### config.mk
export PLATFORM = asap7
export DESIGN_NAME = alu_serial_seq
export DESIGN_NICKNAME = d
export VERILOG_FILES = /design/src/rtl/alu_serial_seq.sv
export SDC_FILE = /design/constraint.sdc
export NUM_CORES = 1
export LEC_CHECK = 0
export BUFFER_PORTS_ARGS = -buffer_cell BUFx4_ASAP7_75t_R
export CELL_PAD_IN_SITES_DETAIL_PLACEMENT = 2
export CELL_PAD_IN_SITES_GLOBAL_PLACEMENT = 2
export CORE_UTILIZATION = 29
export CORNER = BC
export CTS_BUF_LIST = BUFx8_ASAP7_75t_R
export CTS_CLUSTER_SIZE = 10
export DETAILED_ROUTE_END_ITERATION = 8
export PLACE_DENSITY_LB_ADDON = 0.1
export SLEW_MARGIN = 20
export SYNTH_ARGS = -nofsm -noshare
export SYNTH_HDL_FRONTEND = slang
export SYNTH_SLANG_ARGS = --single-unit
### constraint.sdc
# times in ps, capacitances in fF
create_clock -name CLK -period 180 [get_ports CLK]
set_input_delay 27 -clock CLK [delete_from_list [all_inputs] [get_ports CLK]]
set_output_delay 27 -clock CLK [all_outputs]
set_load 1 [all_outputs]
### src/rtl/alu_serial_seq.sv
// Bit-serial sequencer driving a single 1-bit ALU slice over WIDTH cycles.
// Ports: CLK/Reset, Start/OpIn/AIn/BIn request, Alu* slice link, Busy/Done/Result/Cout/Overflow.
module alu_serial_seq #(
    parameter int WIDTH = 16
) (
    input  logic             CLK,
    input  logic             Reset,
    input  logic             Start,
    input  logic [2:0]       OpIn,
    input  logic [WIDTH-1:0] AIn,
    input  logic [WIDTH-1:0] BIn,
    output logic             AluA,
    output logic             AluB,
    output logic             AluCi,
    output logic [2:0]       AluOp,
    output logic             AluLess,
    input  logic             AluR,
    input  logic             AluCo,
    output logic             Busy,
    output logic             Done,
    output logic [WIDTH-1:0] Result,
    output logic             Cout,
    output logic             Overflow
);

    localparam int IW = (WIDTH > 2) ? $clog2(WIDTH) : 1;
    localparam logic [IW-1:0] LAST = IW'(WIDTH - 1);

    localparam logic [2:0] OP_ADD = 3'b100;
    localparam logic [2:0] OP_SUB = 3'b101;
    localparam logic [2:0] OP_SLT = 3'b111;

    typedef enum logic [1:0] {
        S_IDLE,
        S_RUN,
        S_SET,
        S_DONE
    } state_t;

    state_t state_q;
    state_t state_d;

    logic [WIDTH-1:0] a_r;
    logic [WIDTH-1:0] b_r;
    logic [2:0]       op_r;
    logic [IW-1:0]    idx;
    logic             carry;
    logic             sign;

    logic is_slt;
    logic is_addsub;
    logic is_arith;
    logic last;

    assign is_slt    = (op_r == OP_SLT);
    assign is_addsub = (op_r == OP_ADD) || (op_r == OP_SUB);
    assign is_arith  = is_addsub || is_slt;
    assign last      = (idx == LAST);

    always_ff @(posedge CLK) begin
        if (Reset) begin
            state_q <= S_IDLE;
        end else begin
            state_q <= state_d;
        end
    end

    always_comb begin
        state_d = state_q;
        unique case (state_q)
            S_IDLE: if (Start) state_d = S_RUN;
            S_RUN:  if (last) state_d = is_slt ? S_SET : S_DONE;
            S_SET:  state_d = S_DONE;
            S_DONE: state_d = S_IDLE;
            default: state_d = S_IDLE;
        endcase
    end

    // Slice drive: SLT runs its subtraction as a plain SUB, then the
    // SET cycle feeds the corrected sign back through the Less input.
    always_comb begin
        AluA    = 1'b0;
        AluB    = 1'b0;
        AluCi   = 1'b0;
        AluOp   = 3'b000;
        AluLess = 1'b0;
        Busy    = 1'b0;
        Done    = 1'b0;
        unique case (state_q)
            S_RUN: begin
                AluA  = a_r[idx];
                AluB  = b_r[idx];
                AluCi = carry;
                AluOp = is_slt ? OP_SUB : op_r;
                Busy  = 1'b1;
            end
            S_SET: begin
                AluA    = a_r[0];
                AluB    = b_r[0];
                AluCi   = 1'b1;
                AluOp   = OP_SLT;
                AluLess = sign ^ Overflow;
                Busy    = 1'b1;
            end
            S_DONE: Done = 1'b1;
            default: ;
        endcase
    end

    always_ff @(posedge CLK) begin
        if (Reset) begin
            a_r      <= '0;
            b_r      <= '0;
            op_r     <= '0;
            idx      <= '0;
            carry    <= 1'b0;
            sign     <= 1'b0;
            Result   <= '0;
            Cout     <= 1'b0;
            Overflow <= 1'b0;
        end else begin
            unique case (state_q)
                S_IDLE: begin
                    if (Start) begin
                        a_r      <= AIn;
                        b_r      <= BIn;
                        op_r     <= OpIn;
                        idx      <= '0;
                        carry    <= (OpIn == OP_SUB) || (OpIn == OP_SLT);
                        sign     <= 1'b0;
                        Result   <= '0;
                        Cout     <= 1'b0;
                        Overflow <= 1'b0;
                    end
                end
                S_RUN: begin
                    if (!is_slt) Result[idx] <= AluR;
                    carry <= AluCo;
                    if (!last) begin
                        idx <= idx + 1'b1;
                    end else begin
                        // Signed overflow: carry into MSB differs from carry out.
                        Overflow <= is_arith && (carry ^ AluCo);
                        Cout     <= is_addsub && AluCo;
                        sign     <= AluR;
                    end
                end
                S_SET: begin
                    Result <= {{(WIDTH-1){1'b0}}, AluR};
                end
                default: ;
            endcase
        end
    end

endmodule

### asap7_excerpts/config.mk
# Some lines of asap7/config.mk
# The design's config.mk overrides what is set with ?=.
export DONT_USE_CELLS          = *x1p*_ASAP7* *xp*_ASAP7*
export DONT_USE_CELLS          += SDF* ICG*
export IO_PLACER_H             ?= M4
export IO_PLACER_V             ?= M5
export PLACE_DENSITY ?= 0.60
export MIN_ROUTING_LAYER       ?= M2
export MIN_CLK_ROUTING_LAYER   ?= M4
export MAX_ROUTING_LAYER       ?= M7
### asap7_excerpts/tech.lef
# Some lines of asap7/lef/asap7_tech_1x_201209.lef
LAYER M2
  TYPE ROUTING ;
  DIRECTION HORIZONTAL ;
  WIDTH 0.018 ;
  PITCH 0.045 0.036 ;
END M2
LAYER M3
  TYPE ROUTING ;
  DIRECTION VERTICAL ;
  PITCH 0.036 ;
  WIDTH 0.018 ;
END M3
LAYER M4
  TYPE ROUTING ;
  DIRECTION HORIZONTAL ;
  PITCH 0.048 ;
  WIDTH 0.024 ;
END M4
LAYER M5
  TYPE ROUTING ;
  DIRECTION VERTICAL ;
  PITCH 0.048 ;
  WIDTH 0.024 ;
END M5
LAYER M6
  TYPE ROUTING ;
  DIRECTION HORIZONTAL ;
  PITCH 0.064 ;
  WIDTH 0.032 ;
END M6
LAYER M7
  TYPE ROUTING ;
  DIRECTION VERTICAL ;
  PITCH 0.064 ;
  WIDTH 0.032 ;
  TYPE ROUTING ;
  DIRECTION VERTICAL ;
END M7
# Some lines of asap7/lef/asap7sc7p5t_28_R_1x_220121a.lef
SITE asap7sc7p5t
  CLASS CORE ;
  SIZE 0.054 BY 0.270 ;
END asap7sc7p5t
### asap7_excerpts/setRC.tcl
# Some lines of asap7/setRC.tcl
# Resistance in kohm and capacitance in fF, per um of wire. Final timing uses extracted values instead.
set_layer_rc -layer M2 -resistance 4.62311E-02 -capacitance 1.84542E-01
set_layer_rc -layer M3 -resistance 3.63251E-02 -capacitance 1.53955E-01
set_layer_rc -layer M4 -resistance 2.03083E-02 -capacitance 1.89434E-01
set_layer_rc -layer M5 -resistance 1.93005E-02 -capacitance 1.71593E-01
set_layer_rc -layer M6 -resistance 1.18619E-02 -capacitance 1.76146E-01
set_layer_rc -layer M7 -resistance 1.25311E-02 -capacitance 1.47030E-01
set_wire_rc -signal -resistance 3.23151E-02 -capacitance 1.73323E-01
set_wire_rc -clock -resistance 5.13971E-02 -capacitance 1.44549E-01
### asap7_excerpts/cells.lib
/* Excerpt of the cell library that the flow read, with its values unchanged. Cells: for some kinds
   of gate, the type with the most instances after synthesis of the first run. Some cells of the
   worst setup path after synthesis of the first run are included. Some of that path's arcs have
   their delay table, with only the index points near the path's slews and loads. Where several
   tables fit an arc's edges, the slowest sets its delay; tables that set no delay on this path are
   left out. Further tables are examples, with their first few index points only. All files have the
   units and conditions of the first. Other cells, attributes and tables are omitted. */
/* asap7/lib/NLDM/asap7sc7p5t_AO_RVT_FF_nldm_211120.lib.gz */
library (asap7sc7p5t_AO_RVT_FF_nldm_211120) {
  delay_model : table_lookup;
  capacitive_load_unit (1,ff);
  leakage_power_unit : "1pW";
  time_unit : "1ps";
  voltage_unit : "1V";
  nom_temperature : 0;
  nom_voltage : 0.77;
  operating_conditions (PVT_0P77V_0C) {
    process : 1;
    temperature : 0;
    voltage : 0.77;
  }
  lu_table_template (delay_template_7x7_x1) {
    variable_1 : input_net_transition;
    variable_2 : total_output_net_capacitance;
  }
  cell (AO21x1_ASAP7_75t_R) {
    area : 0.08748;
    leakage_power () {
      value : 82.0151;
    }
    pin (Y) {
      direction : output;
      function : "(A1 * A2) + (B)";
      timing () {
        related_pin : "B";
        timing_sense : positive_unate;
        timing_type : combinational;
        when : "(!A1 * A2)";
        cell_fall (delay_template_7x7_x1) {
          index_1 ("5, 10, 20");
          index_2 ("0.72, 1.44");
          values ( \
            "14.9859, 17.1689", \
            "16.1007, 18.2854", \
            "18.1893, 20.3957" \
          );
        }
      }
    }
    pin (A1) {
      direction : input;
      capacitance : 0.620008;
    }
    pin (A2) {
      direction : input;
      capacitance : 0.634173;
    }
    pin (B) {
      direction : input;
      capacitance : 0.634463;
    }
  }
}
/* asap7/lib/NLDM/asap7sc7p5t_INVBUF_RVT_FF_nldm_220122.lib.gz */
library (asap7sc7p5t_INVBUF_RVT_FF_nldm_211120) {
  lu_table_template (delay_template_7x7_x1) {
    variable_1 : input_net_transition;
    variable_2 : total_output_net_capacitance;
  }
  cell (BUFx6f_ASAP7_75t_R) {
    area : 0.1458;
    pin (Y) {
      direction : output;
      function : "A";
      timing () {
        related_pin : "A";
        timing_sense : positive_unate;
        timing_type : combinational;
        cell_rise (delay_template_7x7_x1) {
          index_1 ("20, 40");
          index_2 ("2.88, 5.76, 11.52, 23.04");
          values ( \
            "15.2904, 17.0001, 19.9247, 25.3504", \
            "18.7636, 20.5212, 23.5191, 28.9429" \
          );
        }
      }
    }
    pin (A) {
      direction : input;
      capacitance : 1.33316;
    }
  }
  cell (INVx1_ASAP7_75t_R) {
    area : 0.04374;
    leakage_power () {
      value : 32.6162;
    }
    pin (Y) {
      direction : output;
      function : "!A";
    }
    pin (A) {
      direction : input;
      capacitance : 0.683716;
    }
  }
}
/* asap7/lib/NLDM/asap7sc7p5t_OA_RVT_FF_nldm_211120.lib.gz */
library (asap7sc7p5t_OA_RVT_FF_nldm_211120) {
  power_lut_template (power_template_7x7_x1) {
    variable_1 : input_transition_time;
    variable_2 : total_output_net_capacitance;
  }
  cell (OA211x2_ASAP7_75t_R) {
    area : 0.11664;
    leakage_power () {
      value : 109.87;
    }
    pin (Y) {
      direction : output;
      function : "(A1 * B * C) + (A2 * B * C)";
      internal_power () {
        related_pin : "C";
        when : "(!A1 * A2 * B)";
        rise_power (power_template_7x7_x1) {
          index_1 ("5, 10, 20");
          index_2 ("1.44, 2.88, 5.76");
          values ( \
            "0.241871, 0.248194, 0.257926", \
            "0.239628, 0.245737, 0.255553", \
            "0.236844, 0.242005, 0.245015" \
          );
        }
      }
    }
    pin (A1) {
      direction : input;
      capacitance : 0.541166;
    }
    pin (A2) {
      direction : input;
      capacitance : 0.570419;
    }
    pin (B) {
      direction : input;
      capacitance : 0.437017;
    }
    pin (C) {
      direction : input;
      capacitance : 0.447261;
    }
  }
}
/* asap7/lib/NLDM/asap7sc7p5t_SIMPLE_RVT_FF_nldm_211120.lib.gz */
library (asap7sc7p5t_SIMPLE_RVT_FF_nldm_250407) {
  lu_table_template (delay_template_7x7) {
    variable_1 : input_net_transition;
    variable_2 : total_output_net_capacitance;
  }
  cell (NAND2x1_ASAP7_75t_R) {
    area : 0.08748;
    cell_leakage_power : 73.0228;
    leakage_power () {
      value : 73.0228;
    }
    pin (Y) {
      direction : output;
      function : "(!A) + (!B)";
      timing () {
        related_pin : "A";
        timing_sense : negative_unate;
        timing_type : combinational;
        cell_fall (delay_template_7x7) {
          index_1 ("5, 10, 20");
          index_2 ("0.72, 1.44");
          values ( \
            "5.66927, 7.16922", \
            "6.52672, 8.19198", \
            "7.63134, 9.55224" \
          );
        }
      }
    }
    pin (A) {
      direction : input;
      capacitance : 1.07898;
    }
    pin (B) {
      direction : input;
      capacitance : 1.08055;
    }
  }
}
/* asap7/lib/NLDM/asap7sc7p5t_SEQ_RVT_FF_nldm_220123.lib */
library (asap7sc7p5t_SEQ_RVT_FF_nldm_220123) {
  lu_table_template (delay_template_7x7) {
    variable_1 : input_net_transition;
    variable_2 : total_output_net_capacitance;
  }
  power_lut_template (passive_power_template_7x1) {
    variable_1 : input_transition_time;
  }
  cell (DFFHQNx1_ASAP7_75t_R) {
    area : 0.2916;
    leakage_power () {
      value : 150.698;
    }
    pin (QN) {
      direction : output;
      function : "IQN";
      timing () {
        related_pin : "CLK";
        timing_sense : non_unate;
        timing_type : rising_edge;
        cell_rise (delay_template_7x7) {
          index_1 ("5, 10");
          index_2 ("2.88, 5.76");
          values ( \
            "42.5329, 51.6495", \
            "44.0722, 53.2093" \
          );
        }
      }
    }
    pin (CLK) {
      direction : input;
      capacitance : 0.52201;
      internal_power () {
        when : "(!D * !QN)";
        fall_power (passive_power_template_7x1) {
          index_1 ("5, 10");
          values ( \
            "0.729938, 0.724046" \
          );
        }
      }
    }
    pin (D) {
      direction : input;
      capacitance : 0.62135;
    }
    ff (IQN,IQNN) {
      clocked_on : "CLK";
      next_state : "!D";
    }
  }
}
**Word-level counts from Yosys, hierarchy flattened**

Cells that the tools add are included.

- Logic and storage cells: 78
- Register bits: 61

- Eq/ne operators: 13
- Reductions and logical operators: 16
- Magnitude comparators: 2
- Mux-type cells: 34
- Bitwise operators: 2
- $add $sub $neg: 1

Operators by type and width:

| operator | number |
|---|---|
| one-hot mux 16 bit (3 select lines) | 1 |
| 2-to-1 mux 16 bit | 2 |
| bitwise mux 16 bit | 1 |
| equality test 3 bit (second input constant) | 5 |
| one-hot mux 1 bit (2 select lines) | 7 |
| 2-to-1 mux 1 bit | 12 |
| AND reduction 3 bit | 3 |
| binary-select mux 1 bit (select 4 bit) | 2 |
| 2-to-1 mux 4 bit | 2 |
| != test 2 bit (second input constant) | 4 |
| one-hot mux 2 bit (4 select lines) | 1 |
| one-hot mux 4 bit (2 select lines) | 1 |
| one-hot mux 3 bit (2 select lines) | 1 |
| AND reduction 2 bit | 3 |
| < comparator 4 x 5 -> 1 bit (second input constant) | 1 |
| adder 4 x 1 -> 4 bit (second input constant) | 1 |
| demux 1 bit (select 4 bit) | 1 |
| equality test 2 bit (second input constant) | 2 |
| equality test 4 bit (second input constant) | 1 |
| >= comparator 4 x 1 -> 1 bit (second input constant) | 1 |
| 2-to-1 mux 2 bit | 2 |
| logical AND 1 bit | 3 |
| logical OR 1 bit | 3 |
| 2-to-1 mux 3 bit | 1 |
| other kinds (6) | 7 |

**Longest topological paths before layout**

Gate-level depths: netlist of the first run.

- Word-level depth: 7
- Gate-level depth with buffers: 7
- Depth with buffers taken out: 5

**Worst setup path before layout of the first run**

Ideal clock, no wire load.

- Path type: register -> output
- Start: register idx[1]
- End: output port AluA
- Path buffers: 2
- Data required time: 153.0 ps
- Data arrival time: 166.6 ps
- Setup slack: -13.6 ps
- Cell stages (with the launch flop): 8
- Path through: DFFHQNx1 BUFx6f BUFx4f NAND2x1 OA211x2 OA21x2 AO21x1 AO21x2

- Cells in the longest elaborated chain, start to end: 3

Ends and longest elaborated chain:

| element | RTL line | source |
|---|---|---|
| start, declared | 46 | `logic [IW-1:0] idx;` |
| start signal, assigned | 140 | `idx <= idx + 1'b1;` |
| binary-select mux 1 bit (select 4 bit) | 91 | `AluA = a_r[idx];` |
| 2-to-1 mux 1 bit (not written as such) | 91 |  |
| one-hot mux 1 bit (2 select lines) | 89 | `unique case (state_q)` |
| end, declared | 12 | `output logic AluA,` |

Every way passes these cells. The select of a mux whose other input is x is not followed.

**Worst setup path in the final report of the first run**

Ends and elaborated chain as after synthesis.

**Use of the excerpt's cells after synthesis of the first run**

Cells by type:

| cell | number | area of all instances (um^2) |
|---|---|---|
| DFFHQNx1 | 61 | 17.788 |
| OA211x2 | 52 | 6.065 |
| NAND2x1 | 47 | 4.112 |
| INVx1 | 45 | 1.968 |
| AO21x1 | 35 | 3.062 |
| BUFx6f | 3 | 0.437 |
| types not in the excerpt (22) | 141 | 13.691 |
| total | 384 | 47.123 |

**Worst setup path after synthesis of the first run, arc by arc**

Ideal clock, no wire load.

- Path type: register -> output
- Clock arrival at the launching flip-flop: 0.0 ps

Arc by arc:

| cell | pins | edges | slew at the input (ps) | load capacitance (fF) | cell delay (ps) | arrival at the output (ps) |
|---|---|---|---|---|---|---|
| DFFHQNx1 | CLK to QN | rise to rise | 0.0 | 4.14 | 45.0 | 45.0 |
| BUFx6f | A to Y | rise to rise | 32.9 | 10.30 | 21.6 | 66.6 |
| BUFx4f | A to Y | rise to rise | 14.3 | 9.71 | 20.1 | 86.7 |
| NAND2x1 | A to Y | rise to fall | 17.7 | 0.43 | 6.6 | 93.3 |
| OA211x2 | B to Y | fall to fall | 8.4 | 0.65 | 25.1 | 118.4 |
| OA21x2 | A2 to Y | fall to fall | 9.4 | 0.63 | 16.8 | 135.1 |
| AO21x1 | B to Y | fall to fall | 6.1 | 0.64 | 15.0 | 150.1 |
| AO21x2 | A2 to Y | fall to fall | 7.1 | 1.00 | 16.5 | 166.6 |

- Data arrival time: 166.6 ps
- Data required time: 153.0 ps
- Setup slack: -13.6 ps

==> results.cfg, run 1 <==
[global_route]
grt_usage = 0.0744
grt.overflow.total = 0
grt_pass1_wl_um = 1990
grt_pass1_vias = 3941
grt_max_degree = 34

[routing]
ant_nets = 0
drt_iter0_markers = 49
totalWireLength_um = 1260
num_vias = 3830
avgViaCountPerCell = 6.46
wl_per_cell_um = 2.12
drc = 0
firstDrtPassIters = 4

[worst_setup_path]
reg2reg_from = idx[1]
rr_endpoint = idx[1]
cp_max_fo = 5
worst_setup_path_end_kind = primary output
cpPeakStageDelay_ps = 50
critPathArrivalTime_ps = 217
critPathKind = register to primary output
crit_slowest_cell = DFFHQNx2
ff2ff_path_depth = 7
worst_path_most_repeated_cell = BUFx6f
setup.worst_path.start_class = register
ff2ff_setup_slack_ps = -19
critPathRequiredTime_ps = 153
cp_cell_sequence = BUFx6f > NAND2x2 > OA211x2 > OR3x1 > AO32x1 > AO21x2 > BUFx6f

[finish]
fin_cells = 593
final_layout_size_suffix_gt1_frac = 0.503
antennaDiodeCount = 0
final_area_um2 = 63.8
nets = 536
syn2layout_area_growth_pct = 35.3
fin_util = 0.405

[placement]
place.detailed.hpwl_um = 890
gp_congestion = 0.532
dp_cells = 556
dpl-instance-area_um2 = 58.1
io_buffers = 66

[timing]
hold_viol = 0
finClkSkew_ps = 2.47
period_share = 1.36
worstMarginPinSlew_ps = 71.6
setup_viol = 25
drv_slew = 0
fin_crit_ps = 244
fin_ws_ps = -64.0
setup_tns_ps = -349
timing.slew.headroom = 0.776
max_freq_mhz = 4100
grt_setup_unrepaired = yes

[synth]
syn_area_per_cell_um2 = 0.123
yosysMostFrequentCell = DFFHQNx1
netlist_area_um2 = 47.1
post-synth-top-area-fraction = 0.377
async_flop_share = 0
synth.distinct_cells = 28
ys_top_cells_by_count = 61 x DFFHQNx1, 52 x OA211x2, 47 x NAND2x1
synth_flop_cell = DFFHQNx1
ys_seq_elements = 61
synth_area_leaders = DFFHQNx1 38%, OA211x2 13%, NAND2x1 8.7%
postSynthCellCount = 384
syn_nets = 424
ys_seq_area_frac = 0.377
yosys.area.top_type = DFFHQNx1
yosysWarnings = 1

[floorplanning]
coreArea_um2 = 158
initial_core_util = 0.299
ios = 67
die_area_um2 = 217
rows = 46
die_h_um = 14.7
die_w_um = 14.7

[outcome]
outcome = finished with violations
violations = negative setup slack

[clocking]
cts_tree = built
numCtsBuffers = 9
ctsRootBufferMaster = BUFx8
cts_htree_levels = 3
clock_sinks = 61
clk_pin_slew_ps = 13
insertion_delay_ps = 41
cts_max_path_buffers = 2

[worst_hold_path]
hold_depth = 2
min_from = BIn[4]
hold_class = primary input to register
hold-path-endpoint = b_r[4]

[run]
maxCapViolCount = 0

[power]
power.leakage_nw = 44.9
p_per_area_mw_per_mm2 = 23700
worst_ir_drop_vdd_mv = 4.67
==> registers in the layout, summed over array words and instances, names as in the netlist <==
register / flops
state_q: 2
idx: 4
a_r: 16
Result: 16
op_r: 3
b_r: 16
Cout: 1
sign: 1
carry: 1
Overflow: 1
==> per-stage QoR <==
| stage | worst slack [ps] | total power (W) | hold slack, ps |
|---|---|---|---|
| 2_1_floorplan | -9.53 | 0.000865 | 38.1 |
| 3_3_place_gp | -21.8 | 0.000969 | 45.6 |
| 3_5_place_dp | -24.4 | 0.000971 | 46.3 |
| 4_1_cts | -66.0 | 0.00150 | 10.2 |
| 5_1_grt | -71.8 | 0.00155 | 10.2 |
| 6_report | -64.0 | 0.00151 | 11.6 |
==> kinds of logic (layout without fill, tap and decap cells) <==
group | Yosys count | after routing | synth area share
compound gates | 130 | 130 | 0.300
flops | 61 | 61 | 0.377
simple gates | 115 | 115 | 0.219
xor+xnor | 2 | 2 | 0.00681
buf+inv | 76 | 193 | 0.0968
==> worst max path at each step <==
stage	end	from	depth (start not counted)	slack [ps]
6_report	AluA	idx[1]	7	-64
3_5_place_dp	AluA	idx[1]	7	-24
3_3_place_gp	AluA	idx[1]	7	-22
4_1_cts	AluA	idx[1]	7	-66
5_1_grt	AluA	idx[1]	7	-72
2_1_floorplan	AluA	idx[1]	6	-10
==> layer usage <==
metal | vias up | track usage | share of wire | routed length (um)
M1 | 1542 | - | - | -
M2 | 2110 | 0.158 | 0.41 | 512
M3 | 127 | 0.151 | 0.50 | 622
M4 | 51 | 0.0226 | 0.057 | 71
M5 | 0 | 0.0297 | 0.039 | 49
M6 | 0 | 0 | 0 | 0
M7 | - | 0 | 0 | 0
==> report_power, final <==
part           switching (W)  leakage (nW)  total (W)  internal [W]
clock network       0.000211          1.85   0.000495      0.000285
logic               0.000184          33.0   0.000423      0.000239
registers          0.0000256          10.0   0.000590      0.000565
==> critical path: cells and delay by family (launching register included) <==
family	cells	cell delay [ps]
compound gates	3	67
flops	1	50
simple gates	2	26
buf+inv	2	31
==> cell type report <==
type,instances,area (um^2)
fillers,993,93.9
multi-input cells,247,25.3
flip-flops and latches,61,17.8
repair buffers,130,13.6
well taps,92,2.68
inverters,47,2.11
clock buffers,11,1.92
clock inverters,5,0.306
==> timing repair <==
action                                  CTS  global route
cloned                                    4             1
pin swaps                                37            10
setup buffers                            12             5
endpoints found under the hold margin     0             0
endpoints found under the setup margin   17            63
hold buffers                              0             0
resized for setup                        38             8
==> placed cells by master, fill, tap and decap left out, drive strengths merged <==
cell / netlist / routed
OA22: 1 / 1
AOI211: 2 / 2
BUF: 29 / 141
AOI21: 14 / 14
OAI21: 4 / 4
OA31: 1 / 1
OA21: 15 / 15
OR2: 6 / 6
INV: 47 / 52
OR5: 1 / 1
OR4: 1 / 1
AND5: 1 / 1
NAND2: 47 / 47
OA211: 52 / 52
AND2: 13 / 13
DFFHQN: 61 / 61
AO32: 4 / 4
XOR2: 2 / 2
OR3: 26 / 26
AND3: 11 / 11
AO21: 37 / 37
NOR2: 9 / 9
Note: power is estimated with default switching activity, not from simulation.
==> run 2, diff against run 1 <==
CORE_UTILIZATION = 33   (was 29)
==> results.cfg, run 2 (synthesis gave the netlist of run 1 again) <==
[clocking]
numCtsBuffers = 9
cts_max_path_buffers = 2
insertion_delay_ps = 40
ctsRootBufferMaster = BUFx8
clock_sinks = 61
hold_buffers = 0
clk_pin_slew_ps = 11
cts_tree = built
cts_htree_levels = 3

[timing]
setup_tns_ps = -354
timing.slew.headroom = 0.832
finClkSkew_ps = 2.07
setup_viol = 19
worstMarginPinSlew_ps = 53.8
fin_ws_ps = -62.3
drv_slew = 0
period_share = 1.35
grt_setup_unrepaired = yes
fin_crit_ps = 242
hold_viol = 0
max_freq_mhz = 4130

[placement]
place.detailed.hpwl_um = 885
io_buffers = 66
dp_cells = 555
gp_congestion = 0.522
dpl-instance-area_um2 = 58.7

[floorplanning]
die_area_um2 = 195
rows = 43
coreArea_um2 = 138
initial_core_util = 0.342
die_h_um = 13.9
die_w_um = 13.9
ios = 67

[routing]
wl_per_cell_um = 2.08
firstDrtPassIters = 2
ant_nets = 0
m2_length_um = 513
totalWireLength_um = 1230
m4_length_um = 46
route.m3.wl_um = 625
drc = 0
avgViaCountPerCell = 6.53
num_vias = 3871
drt_iter0_markers = 71

[global_route]
grt_usage = 0.0795
grt.overflow.total = 0
grt_pass1_wl_um = 1940
grt_max_degree = 28
grt_pass1_vias = 3886

[outcome]
violations = negative setup slack
outcome = finished with violations

[power]
power.switching_w = 0.000407
p_int_w = 0.00109
power.leakage_nw = 45.4
clock_power_share = 0.318
swShare = 0.272
p_per_area_mw_per_mm2 = 23400
combPwrFrac = 0.288
worst_ir_drop_vdd_mv = 7.44
p_seq_frac = 0.393
p_total_w = 0.00150

[finish]
seqCellArea_um2 = 17.8
n_fill_cell = 916
antennaDiodeCount = 0
multi_input_comb_area_um2 = 25.3
fin_util = 0.464
final_area_um2 = 64.0
final_layout_size_suffix_gt1_frac = 0.501
reg_top3 = Result: 16 flops, a_r: 16 flops, b_r: 16 flops
most-common-layout-cells = 59 x DFFHQNx1, 58 x BUFx4, 52 x OA211x2, 48 x INVx1, 48 x BUFx3
nets = 542
syn2layout_area_growth_pct = 35.8
fin_cells = 593
layout_commonest_cell = DFFHQNx1

[worst_setup_path]
cp_max_fo = 5
critPathArrivalTime_ps = 215
critPathRequiredTime_ps = 153
critPathKind = register to primary output
setup.worst_path.start_class = register
worst_setup_path_end_kind = primary output

[worst_hold_path]
hold_class = primary input to register

[run]
maxCapViolCount = 0
run 2: cell types whose count changed in the layout (fill, tap and decap cells not counted), moves of 2 or more:
cell    before  now
BUFx6f      18   21
BUFx3       46   48
INVx3        3    0
INVx1       45   48
BUFx4f       5    7
run 2: layout make-up:
cell class,count,share of cell area
Clock buffer,11,0.0301
Clock inverter,5,0.00364
Inverter,47,0.0333
Multi-Input combinational cell,247,0.395
Sequential cell,61,0.278
Tap cell,86,0.0392
Timing Repair Buffer,136,0.221
run 2: worst max-delay path: stages, from the launching register on:
cell      delay (ps)
DFFHQNx2          49
BUFx6f            18
NAND2x1            6
OA211x2           25
OR3x1             20
AO32x1            23
AO21x2            20
BUFx6f            12
run 2: repair_timing:
item	CTS	global route
setup buffers	13	6
cloned	2	1
endpoints found under the setup margin	15	28
pin swaps	15	15
resized for setup	26	9
run 2: power by group through the flow:
stage / Clock (W) / Sequential, W / Combinational, W
after floorplan: 0 / 0.000601 / 0.000264
after global placement: 0 / 0.000602 / 0.000378
after detailed placement: 0 / 0.000602 / 0.000382
after CTS: 0.000480 / 0.000589 / 0.000417
after global routing: 0.000500 / 0.000591 / 0.000451
final: 0.000476 / 0.000589 / 0.000431
run 2: path summary, 6_finish.rpt:
path / slack [ps] / cells past startpoint / endpoint / from
worst min register to register: 46 / 2 / Result[2] / Result[2]
worst min-delay path: 12 / 2 / b_r[5] / BIn[5]
worst max-delay path: -62 / 7 / AluA / idx[1]
worst max register to register: -20 / 7 / Cout / idx[1]
run 2: routing by layer:
| layer | up-vias | track usage | part of all wire |
|---|---|---|---|
| M7 | - | 0 | 0 |
| M6 | 0 | 0 | 0 |
| M5 | 0 | 0.0319 | 0.038 |
| M4 | 50 | 0.0200 | 0.037 |
| M3 | 132 | 0.164 | 0.51 |
| M2 | 2135 | 0.171 | 0.42 |
| M1 | 1554 | - | - |
run 2: per-stage QoR:
stage / hold WS (ps) / setup WS (ps)
2_1_floorplan: 38.1 / -9.53
3_3_place_gp: 45.6 / -23.6
3_5_place_dp: 45.9 / -24.9
4_1_cts: 11.1 / -62.7
5_1_grt: 10.8 / -67.0
6_report: 12.3 / -62.3
==> run 3, diff against run 2 <==
SETUP_SLACK_MARGIN = 10.0   (was default)
TNS_END_PERCENT = 20   (was default)
==> results.cfg, run 3 (synthesis gave the netlist of run 1 again) <==
[outcome]
outcome = finished with violations
violations = negative setup slack

[timing]
finClkSkew_ps = 2.14
hold_viol = 0
drv_slew = 0
timing.slew.headroom = 0.826
worstMarginPinSlew_ps = 55.7
setup_viol = 17
max_freq_mhz = 4130
fin_ws_ps = -62.2
setup_tns_ps = -296
grt_setup_unrepaired = yes
fin_crit_ps = 242
period_share = 1.35

[routing]
drt_iter0_markers = 89
num_vias = 3813
avgViaCountPerCell = 6.46
ant_nets = 0
drc = 0
firstDrtPassIters = 3
totalWireLength_um = 1200
wl_per_cell_um = 2.04

[clocking]
clock_sinks = 61
cts_max_path_buffers = 2
cts_htree_levels = 3
ctsRootBufferMaster = BUFx8
insertion_delay_ps = 40
cts_tree = built
clk_pin_slew_ps = 11
numCtsBuffers = 9

[floorplanning]
die_w_um = 13.9
initial_core_util = 0.342
coreArea_um2 = 138
ios = 67
die_area_um2 = 195
rows = 43
die_h_um = 13.9

[worst_setup_path]
critPathRequiredTime_ps = 153
path_buf_inv = 2
setup.worst_path.start_class = register
critPathArrivalTime_ps = 215
worst_path_most_repeated_cell = BUFx6f
crit_slowest_cell = DFFHQNx2
critPathKind = register to primary output
cpPeakStageDelay_ps = 49
worst_setup_path_end_kind = primary output
cp_max_fo = 5
cp_cell_sequence = BUFx6f > NAND2x1 > OA211x2 > OR3x1 > AO32x1 > AO21x2 > BUFx6f
critical_path.top_delay_family = compound AO/OA/AOI/OAI gates

[finish]
syn2layout_area_growth_pct = 35.7
layout_commonest_cell = DFFHQNx1
most-common-layout-cells = 59 x DFFHQNx1, 58 x BUFx4, 52 x OA211x2, 48 x INVx1, 46 x BUFx3
antennaDiodeCount = 0
reg_top3 = Result: 16 flops, a_r: 16 flops, b_r: 16 flops
multi_input_comb_area_um2 = 25.3
final_area_um2 = 63.9
final_layout_size_suffix_gt1_frac = 0.498
n_fill_cell = 916
nets = 539
seqCellArea_um2 = 17.8
fin_cells = 590

[global_route]
grt_max_degree = 28
grt_pass1_vias = 3890
grt_usage = 0.0785
grt_pass1_wl_um = 1920
grt.overflow.total = 0

[power]
p_total_w = 0.00149
p_per_area_mw_per_mm2 = 23400
worst_ir_drop_vdd_mv = 7.46
power.leakage_nw = 45.5

[placement]
dpl-instance-area_um2 = 58.7
place_ws_ps = -24.9
io_buffers = 66
gp_congestion = 0.522
dp_cells = 555
place.detailed.hpwl_um = 885

[run]
maxCapViolCount = 0

[worst_hold_path]
hold_class = primary input to register
run 3: cell types whose count changed in the layout (fill, tap and decap cells not counted), sizes merged:
cell  previous run  this run
BUF            147       144
run 3: repair_timing:
| item | 4_1_cts | 5_1_grt |
|---|---|---|
| gates cloned | 2 | 0 |
| hold buffers | 0 | 0 |
| pin swaps | 19 | 30 |
| endpoints found under the setup margin | 28 | 60 |
| endpoints found under the hold margin | 0 | 0 |
| setup buffers | 10 | 8 |
| gates resized for setup | 24 | 14 |
run 3: per-stage QoR:
stage | hold WS (ps) | util
2_1_floorplan | 38.1 | -
3_3_place_gp | 45.6 | 0.425
3_5_place_dp | 45.9 | 0.425
4_1_cts | 11.1 | 0.455
5_1_grt | 10.6 | 0.464
6_report | 12.4 | 0.464
run 3: final cells by class:
class                   count  share of cell area
flip-flops and latches     61               0.279
multi-input cells         247               0.395
clock buffers              11              0.0301
clock inverters             5             0.00365
repair buffers            133               0.220
well taps                  86              0.0392
inverters                  47              0.0333
run 3: routing by layer:
metal	part of all wire	GRT usage	up-vias	wire length (um)
M1	-	-	1548	-
M2	0.42	0.169	2086	500
M3	0.50	0.161	130	603
M4	0.043	0.0206	49	52
M5	0.037	0.0311	0	45
M6	0	0	0	0
M7	0	0	-	0
run 3: worst paths after layout:
path,start,to,slack (ps),cells past startpoint
setup / recovery,idx[1],AluA,-62,7
hold / removal,BIn[5],b_r[5],12,2
setup reg to reg,idx[1],Cout,-21,7
hold reg to reg,Result[14],Result[14],46,2
run 3: where the power goes:
part           internal (W)  total, W  leakage [nW]  switching, W
Sequential         0.000565  0.000589          10.0     0.0000238
Combinational      0.000245  0.000432          33.7      0.000187
Clock              0.000281  0.000474          1.77      0.000193
Total               0.00109   0.00149          45.5      0.000404
